$ cat src/rtl/leglite_fetch.sv
// LEGLite instruction fetch unit: fetches one 16-bit word at a time over a req/ack
// handshake, holds it for decode, then advances the PC sequentially or to a branch target.
module leglite_fetch #(
  parameter logic [15:0] RESET_PC = 16'h0000
) (
  input  logic        clock,
  input  logic        reset,
  output logic        imem_req,
  output logic [15:0] imem_addr,
  input  logic        imem_ack,
  input  logic [15:0] imem_rdata,
  output logic [15:0] instr,
  output logic [15:0] instr_pc,
  output logic        instr_valid,
  input  logic        instr_ready,
  input  logic        br_taken,
  input  logic [7:0]  br_offset,
  output logic [15:0] fetch_count
);

  typedef enum logic [1:0] {
    IDLE  = 2'd0,
    FETCH = 2'd1,
    ISSUE = 2'd2
  } state_t;

  localparam logic [15:0] RESET_PC_ALIGNED = RESET_PC & 16'hFFFE;

  state_t      state_q, state_d;
  logic [15:0] pc_q, pc_d;
  logic [15:0] instr_q, instr_d;
  logic [15:0] instr_pc_q, instr_pc_d;
  logic [15:0] fetch_count_q, fetch_count_d;
  logic [15:0] br_disp;

  always_ff @(posedge clock) begin
    if (reset) begin
      state_q       <= IDLE;
      pc_q          <= RESET_PC_ALIGNED;
      instr_q       <= 16'h0000;
      instr_pc_q    <= 16'h0000;
      fetch_count_q <= 16'h0000;
    end else begin
      state_q       <= state_d;
      pc_q          <= pc_d;
      instr_q       <= instr_d;
      instr_pc_q    <= instr_pc_d;
      fetch_count_q <= fetch_count_d;
    end
  end

  // Branch displacement is a signed word offset, so it is scaled to bytes here.
  always_comb begin
    br_disp       = 16'h0000;
    state_d       = state_q;
    pc_d          = pc_q;
    instr_d       = instr_q;
    instr_pc_d    = instr_pc_q;
    fetch_count_d = fetch_count_q;

    if (br_taken) begin
      br_disp = {{7{br_offset[7]}}, br_offset, 1'b0};
    end

    case (state_q)
      IDLE: begin
        state_d = FETCH;
      end
      FETCH: begin
        if (imem_ack) begin
          instr_d    = imem_rdata;
          instr_pc_d = pc_q;
          state_d    = ISSUE;
        end
      end
      ISSUE: begin
        if (instr_ready) begin
          pc_d          = instr_pc_q + 16'd2 + br_disp;
          fetch_count_d = fetch_count_q + 16'd1;
          state_d       = FETCH;
        end
      end
      default: begin
        state_d = IDLE;
      end
    endcase
  end

  assign imem_req    = (state_q == FETCH);
  assign imem_addr   = pc_q;
  assign instr_valid = (state_q == ISSUE);
  assign instr       = instr_q;
  assign instr_pc    = instr_pc_q;
  assign fetch_count = fetch_count_q;

endmodule

$ cat config.mk
export PLATFORM = asap7
export DESIGN_NAME = leglite_fetch
export DESIGN_NICKNAME = d
export VERILOG_FILES = /design/src/rtl/leglite_fetch.sv
export SDC_FILE = /design/constraint.sdc
export NUM_CORES = 1
export LEC_CHECK = 0
export BUFFER_PORTS_ARGS = -buffer_cell BUFx2_ASAP7_75t_R
export CAP_MARGIN = 20
export CORE_AREA = 1 1 11.3 11.5
export CORNER = TC
export CTS_BUF_LIST = BUFx2_ASAP7_75t_R
export DETAILED_ROUTE_END_ITERATION = 16
export DIE_AREA = 0 0 12.3 12.5
export GPL_TIMING_DRIVEN = 0
export HOLD_SLACK_MARGIN = 2.0
export PLACE_DENSITY = 0.78
export SLEW_MARGIN = 20
export SYNTH_ARGS = -nofsm -noshare
export SYNTH_HDL_FRONTEND = slang
export SYNTH_SLANG_ARGS = --single-unit
$ cat constraint.sdc
# times in ps, capacitances in fF
create_clock -name clock -period 834 [get_ports clock]
set_input_delay 125.1 -clock clock [delete_from_list [all_inputs] [get_ports clock]]
set_output_delay 125.1 -clock clock [all_outputs]
set_load 2 [all_outputs]
# Word level (Yosys, flattened, before mapping)
# Cells that the tools add are included.
# Widths: inputs -> output; s select.
dict set report word_totals {
  ff_bits 66
  latchBits 0
  ram_bits 0
  romBits 0
  input_bits 29
  n_memories 0
}
dict set report classes {
  add_sub_neg 3
  mul 0
  n_div 0
  magnitude_cmp 0
  n_eq_ne 4
  shifts 0
  muxes 4
  bitwise 0
  reduce_logical 4
}
# cell count
set op_table {}
lappend op_table {{$add 16x1->16 const B} 1}
lappend op_table {{$add 16x16->16} 1}
lappend op_table {{$add 16x2->16 const B} 1}
lappend op_table {{$mux 16} 1}
lappend op_table {{$pmux 2 s3} 1}
lappend op_table {{$reduce_and 2->1} 3}
lappend op_table {{$mux 2} 2}
lappend op_table {{$ne 2x1->1 const B} 2}
lappend op_table {{$eq 2x1->1 const B} 1}
lappend op_table {{$eq 2x2->1 const B} 1}
lappend op_table {{$logic_not 2->1} 1}

# Depth between registers and ports, before layout
# Gate-level depths: netlist of run 1.
dict set report depth {
  ltp_word 3
  ltp_mapped 9
  depth_no_buf 8
}

# Worst setup path after synthesis of run 1
# No wires, ideal clock.
dict set report synth_path {
  path_type {in2reg}
  startpoint {input instr_ready}
  endpoint {register fetch_count_q[13], in the netlist fetch_count[13]}
  setup_time_ps 20.2
  arrival_ps 397.7
  required_ps 813.8
  path_slack_ps 416.1
  path_stages 8
  path_buffers 0
  path_cell_list {INVx1 > OR5x1 > OR3x1 > OR5x1 > OR3x1 > OR2x2 > NAND2x1 > AND3x2}
}
dict set report synth_via {
  elab_chain_cells 1
}
# element line
set synth_lines {}
lappend synth_lines {{start: declaration} 15} ;# input logic instr_ready,
lappend synth_lines {{$reduce_and 2->1 (no line)} -}
lappend synth_lines {{end signal: assignment} 48} ;# fetch_count_q <= fetch_count_d;
lappend synth_lines {{end: declaration} 33} ;# logic [15:0] fetch_count_q, fetch_count_d;
# Every way passes these cells.
# A chain may end at the register's enable or synchronous reset.

# Worst setup path in the final report of run 1
dict set report layout_path {
  startpoint {register fetch_count_q[0], in the netlist fetch_count[0]}
  endpoint {register fetch_count_q[13], in the netlist fetch_count[13]}
}
dict set report layout_via {
  elab_chain_cells 1
}
# element line
set layout_lines {}
lappend layout_lines {{$add 16x1->16} 79} ;# fetch_count_d = fetch_count_q + 16'd1;
# Every way passes these cells.

==> flow_summary.json, run 1 <==
{
  "drt_wl_total_um": 1200,
  "crit_path_start_kind": "flop",
  "clkPwrFrac": 0.253,
  "destination_of_the_worst_register_to_register_timing_path": "fetch_count[13]",
  "cts_repair_resize_count": 0,
  "avgSynthCellArea_um2": 0.120,
  "netlist_instances": 470,
  "area_delta_synth_final_pct": 18.0,
  "m4_usage": 0.0267,
  "cts_max_level": 3,
  "run_status": "completed",
  "start_util": 0.538,
  "hold_path.class": "flop to flop",
  "worst_setup_path_end_kind": "flop",
  "clock-sinks": 66,
  "rr_startpoint": "fetch_count[0]",
  "dp_slack_ps": 380,
  "post_cts_hold_buffer_count": 0,
  "synth_common_cells": "INVx1, DFFHQNx1, NAND2x1",
  "clock_path_buffers": 2,
  "total_power_mw": 0.204,
  "avgViaCountPerCell": 6.78,
  "post-synth-top-area-cell": "DFFHQNx1",
  "internal-power_mw": 0.138,
  "cell_row_count": 38,
  "synth_area_um2": 56.6,
  "num_vias": 4441,
  "arrival_time_worst_endpoint_ps": 451,
  "syn_nets": 500,
  "die_outline_height_um": 12.5,
  "grt_first_pass_wirelength_um": 1900,
  "first_global_vias": 4214,
  "synthDistinctLibCells": 33,
  "ff2ff_path_depth": 8,
  "multi_input_area_um2": 32.1,
  "die-width_um": 12.3,
  "seq_total_area_yosys": 0.340,
  "coreArea_um2": 105,
  "asyncSetResetFlopFracSynth": 0,
  "post-synth-top-area-fraction": 0.340,
  "fillers": 589,
  "power_density_nw_per_um2": 3060,
  "finalNonFillerCells": 655,
  "cpMostUsedCell": "OR3x1",
  "clkLatencyLatePin_ps": 65,
  "worstPathCellList": "OR3x1 -> OR5x1 -> OR3x1 -> OR5x1 -> OR3x1 -> OR2x2 -> NAND2x1 -> AND3x2",
  "route.detailed.drc": 0,
  "cts-buffers-inserted": 9,
  "drv_slew": 0,
  "regArea_um2": 19.2,
  "clkSlewWorstSetupHoldPaths_ps": 36,
  "setup_slack_ps": 436,
  "power.share.switching": 0.323,
  "cp_slowest_cell": "DFFHQNx1",
  "timing_worst_slew_pin_value_ps": 76.2,
  "share_of_the_cycle_needed_by_the_critical_path_after_routing": 0.477,
  "tritoncts": "built",
  "detailed_place_hpwl_um": 922,
  "cpPeakStageDelay_ps": 70,
  "setup_total_negative_slack_ps": 0,
  "route.antenna.remaining_nets": 0,
  "wl_per_cell_um": 1.84,
  "final_design_area_no_fill_um2": 66.8,
  "setup-violations-final": 0,
  "worst_clock_skew_ps": 5.80,
  "detailed_place.area_um2": 65.6,
  "cts_root_buf": "BUFx2",
  "drt_pre_antenna_iters": 4,
  "antennaDiodeCount": 0,
  "relSlewSlack": 0.762,
  "grt_max_degree": 13,
  "yosys_warnings": 1,
  "post_synth_main_area_contributors": "DFFHQNx1, OA211x2, NAND2x1",
  "dp_cell_count": 639,
  "timing.fmax_mhz": 2510,
  "final_hold_viol_count": 0,
  "global_route.usage.total": 0.0955,
  "cts_post_setup_buffers_inserted": 0,
  "fraction_of_layout_cells_with_a_size_suffix_above_1": 0.466,
  "worst-path-max-fanout": 5,
  "global_route.peak_usage_layer": "M2",
  "gpl.final_weighted_congestion": 0.533,
  "sequentialPowerShare": 0.498,
  "required_time_of_the_worst_setup_path_ps": 888,
  "reg2reg_slack_ps": 436,
  "finalCriticalPeriod_ps": 398,
  "ys_dominant_reg_cell": "DFFHQNx1",
  "place.port_buffers": 93,
  "rsz0062_at_grt": "false",
  "yosys.cell_count.top_type": "INVx1",
  "io_pins": 95,
  "comb_power_share": 0.249,
  "grt.overflow.total": 0,
  "drtIter0Drc": 95,
  "timing.critical_path.from": "fetch_count[0]",
  "power.switching_mw": 0.0660,
  "design.die.area_um2": 154,
  "cap_violations": 0,
  "yosys_reg_bits": 66,
  "m2_usage": 0.220,
  "ir_drop_mv": 1.58,
  "critPathKind": "flop to flop",
  "static-leakage-power_nw": 62.7,
  "design.final.nets": 604,
  "grtUsagem3": 0.187,
  "critical_path.endpoint": "fetch_count[13]"
}
[critical path: cells and delay by family (launching register included)]
| family | cells | cell delay, ps |
|---|---|---|
| flip-flops | 1 | 70 |
| AND/OR/NAND/NOR | 8 | 316 |
[state kept, by name, summed over array words and instances (netlist names)]
signal       cells
fetch_count     16
imem_addr       16
instr           16
instr_pc        16
state_q          2
[per-stage QoR]
stage / utilization / hold WS (ps)
after detailed placement: 0.623 / 59.8
after CTS: 0.635 / 58.4
after global routing: 0.635 / 59.8
after global placement: 0.623 / 58.3
final: 0.635 / 58.0
after floorplan: - / 55.7
[power by group through the flow]
| stage | Clock [mW] | Combinational [mW] | Sequential, mW |
|---|---|---|---|
| final | 0.0518 | 0.0509 | 0.102 |
| after floorplan | 0 | 0.0395 | 0.106 |
| after CTS | 0.0526 | 0.0511 | 0.102 |
| after global routing | 0.0557 | 0.0534 | 0.102 |
| after global placement | 0 | 0.0505 | 0.106 |
| after detailed placement | 0 | 0.0509 | 0.106 |
[worst min path at each step]
| stage | slack, ps | start | end | cells after the start |
|---|---|---|---|---|
| global placement | 58 | imem_addr[12] | imem_addr[12] | 1 |
| global route | 60 | imem_addr[12] | imem_addr[12] | 1 |
| CTS | 58 | imem_addr[12] | imem_addr[12] | 1 |
| detailed placement | 60 | imem_addr[12] | imem_addr[12] | 1 |
| finish | 58 | imem_addr[12] | imem_addr[12] | 1 |
| floorplan | 56 | imem_addr[13] | imem_addr[13] | 1 |
[kinds of logic (layout without fill, tap and decap cells)]
kind of cell | after synthesis | in the layout | share of synthesized area
DFF | 66 | 66 | 0.340
adders and majority gates | 1 | 1 | 0.00361
and+or+nand+nor | 166 | 166 | 0.269
AOI/OAI and AO/OA | 103 | 103 | 0.212
xor gates and xnor gates | 29 | 29 | 0.0824
buffers and inverters | 105 | 214 | 0.0935
[per-layer routing]
layer  routed length, um  vias up
M5                    46        0
M2                   456     2323
M3                   561      288
M7                     0        -
M6                     0        0
M4                   139       56
M1                     -     1774
[layout by cell type (no fill, tap or decap)]
cell | netlist | final
BUFx2 | 24 | 126
INVx1 | 81 | 81
DFFHQNx1 | 66 | 66
NAND2x1 | 47 | 47
OA211x2 | 45 | 45
AND3x1 | 29 | 29
XNOR2x2 | 24 | 24
OR2x2 | 23 | 23
OR3x1 | 22 | 22
AND2x2 | 19 | 19
AO21x1 | 17 | 17
OA21x2 | 16 | 16
OAI21x1 | 8 | 8
AND4x1 | 6 | 6
OR5x1 | 5 | 5
OR4x1 | 5 | 5
XOR2x2 | 4 | 4
NOR2x1 | 4 | 4
NOR3x1 | 3 | 3
AO32x1 | 3 | 3
INVx2 | 0 | 3
AOI21x1 | 2 | 2
OA31x2 | 2 | 2
AO22x1 | 2 | 2
NAND3x1 | 2 | 2
AOI211x1 | 2 | 2
OAI22x1 | 2 | 2
XNOR2x1 | 1 | 1
AND3x2 | 1 | 1
AO211x2 | 1 | 1
AO31x2 | 1 | 1
AO33x2 | 1 | 1
AOI22x1 | 1 | 1
FAx1 | 1 | 1
INVx4 | 0 | 1
INVx6 | 0 | 1
INVx3 | 0 | 1
INVx5 | 0 | 1
[layout make-up]
cell class	instances	share of cell area
Multi-Input combinational cell	299	0.480
Sequential cell	66	0.288
Tap cell	76	0.0332
Clock buffer	9	0.00982
Clock inverter	7	0.00829
Timing Repair Buffer	93	0.101
Buffer	24	0.0262
Inverter	81	0.0530
No activity file was read; power rests on OpenSTA's default activity.
==> run 2: changes to the inputs <==
==> constraint.sdc (replaced) <==
# times in ps, capacitances in fF
create_clock -name clock -period 380 [get_ports clock]
set_input_delay 57 -clock clock [delete_from_list [all_inputs] [get_ports clock]]
set_output_delay 57 -clock clock [all_outputs]
set_load 2 [all_outputs]
==> run 2 against run 1 <==
Against the previous run: die area unchanged; combinational power rose by 120%; via count down 0.43%; fmax increased by 7.3%; sequential power increased by 120%; first-iteration DRC count up 1.1%; power is 120% higher; clock skew increased by 0.36 ps; register-to-register slack lost 430 ps; non-clock buffer count rose by 6.
==> flow_summary.json, run 2 (synthesized netlist as in run 1, its figures left out) <==
{
  "multi_input_area_um2": 32.1,
  "grt_first_pass_wirelength_um": 1910,
  "clkLatencyLatePin_ps": 66,
  "regArea_um2": 19.2,
  "cpLargestDelayFamily": "simple AND/OR/NAND/NOR gates",
  "num_vias": 4422,
  "core_occupancy_in_the_finished_layout": 0.640,
  "route.layer.m2.wl_um": 465,
  "gpl.final_weighted_congestion": 0.533,
  "worst_setup_path_end_kind": "flop",
  "clkSlewWorstSetupHoldPaths_ps": 36,
  "detailed_place.area_um2": 65.6,
  "fin_worst_hold_slack_ps": 16.0,
  "cts_repair_resize_count": 0,
  "io_pins": 95,
  "setup-violations-final": 0,
  "area_delta_synth_final_pct": 19.0,
  "drt_pre_antenna_iters": 4,
  "layout_commonest_cell": "BUFx2",
  "coreArea_um2": 105,
  "finalCriticalPeriod_ps": 371,
  "worst-path-max-fanout": 4,
  "route.detailed.drc": 0,
  "fraction_of_layout_cells_with_a_size_suffix_above_1": 0.472,
  "run_status": "completed",
  "global_route.usage.total": 0.0962,
  "timing_worst_slew_pin_value_ps": 73.6,
  "share_of_the_cycle_needed_by_the_critical_path_after_routing": 0.975,
  "detailed_place_hpwl_um": 922,
  "clock_path_buffers": 2,
  "design.final.nets": 610,
  "ir_drop_mv": 3.49,
  "hold_path.class": "input pin to flop",
  "m3RoutedLength_um": 570,
  "finalNonFillerCells": 661,
  "cts-buffers-inserted": 9,
  "cap_violations": 0,
  "grt_max_degree": 13,
  "route.antenna.remaining_nets": 0,
  "dp_slack_ps": -14.4,
  "arrival_time_worst_endpoint_ps": 425,
  "layout_common_cells": "BUFx2, INVx1, DFFHQNx1",
  "cts_max_level": 3,
  "drv_slew": 0,
  "tritoncts": "built",
  "final_design_area_no_fill_um2": 67.3,
  "relSlewSlack": 0.770,
  "rsz0062_at_grt": "false",
  "die-width_um": 12.3,
  "setup_slack_ps": 9.40,
  "design.die.area_um2": 154,
  "setup_total_negative_slack_ps": 0,
  "worstPathCellList": "OR3x1 -> OR5x1 -> OR3x1 -> OR5x1 -> OR3x1 -> OR2x2 -> NAND2x1 -> AND3x2",
  "drt_wl_total_um": 1220,
  "cpMostUsedCell": "OR3x1",
  "cpPeakStageDelay_ps": 60,
  "total_power_mw": 0.450,
  "fillers": 589,
  "required_time_of_the_worst_setup_path_ps": 434,
  "start_util": 0.538,
  "avgViaCountPerCell": 6.69,
  "die_outline_height_um": 12.5,
  "top_layer_used": "M5",
  "antennaDiodeCount": 0,
  "first_global_vias": 4242,
  "place.port_buffers": 93,
  "static-leakage-power_nw": 63.8,
  "final_hold_viol_count": 0,
  "grt.overflow.total": 0,
  "drtIter0Drc": 96,
  "critPathKind": "flop to flop",
  "dp_cell_count": 639,
  "routed_m4_length_um": 133,
  "timing.fmax_mhz": 2700,
  "crit_path_start_kind": "flop",
  "worst_clock_skew_ps": 6.16,
  "cp_slowest_cell": "DFFHQNx1",
  "wl_per_cell_um": 1.84,
  "clock-sinks": 66,
  "cts_root_buf": "BUFx2",
  "power_density_nw_per_um2": 6680,
  "worst-path-buf-inv": 0,
  "cell_row_count": 38
}
[run 2: changes by cell type in the layout (fill, tap and decap cells not counted)]
cell	previous run	this run
BUFx3	0	6
[run 2: worst paths after layout]
kind,startpoint,to,slack (ps),depth (start not counted)
hold / removal,reset,imem_addr[6],16,3
setup reg to reg,fetch_count[1],fetch_count[13],9,8
setup / recovery,fetch_count[1],fetch_count[13],9,8
hold reg to reg,imem_addr[12],imem_addr[12],58,1
[run 2: report_power, final]
group	internal (mW)	leakage (nW)	switching, mW
Sequential	0.217	14.6	0.00609
Clock	0.0316	1.23	0.0824
Combinational	0.0557	47.9	0.0569
Total	0.304	63.8	0.145
[run 2: layout make-up]
| class | count | area share |
|---|---|---|
| multi-input cells | 299 | 0.476 |
| well taps | 76 | 0.0329 |
| plain buffers | 24 | 0.0260 |
| flip-flops and latches | 66 | 0.286 |
| repair buffers | 99 | 0.108 |
| clock inverters | 7 | 0.00823 |
| inverters | 81 | 0.0526 |
| clock buffers | 9 | 0.00974 |
[run 2: routing by layer]
layer / global-route usage / up-vias
M7: 0 / -
M6: 0 / 0
M5: 0.0314 / 0
M4: 0.0267 / 56
M3: 0.190 / 278
M2: 0.221 / 2302
M1: - / 1786
[run 2: what timing repair did]
item	4_1_cts	5_1_grt
hold buffers	0	0
pin swaps	1	1
setup endpoints to repair	2	1
setup buffers	3	3
[run 2: worst reg2reg max path, stage delays in order, from the launching register on]
cell and delay (ps):
DFFHQNx1 60, OR3x1 34, OR5x1 55, OR3x1 42
OR5x1 58, OR3x1 41, OR2x2 29, NAND2x1 11
AND3x2 29
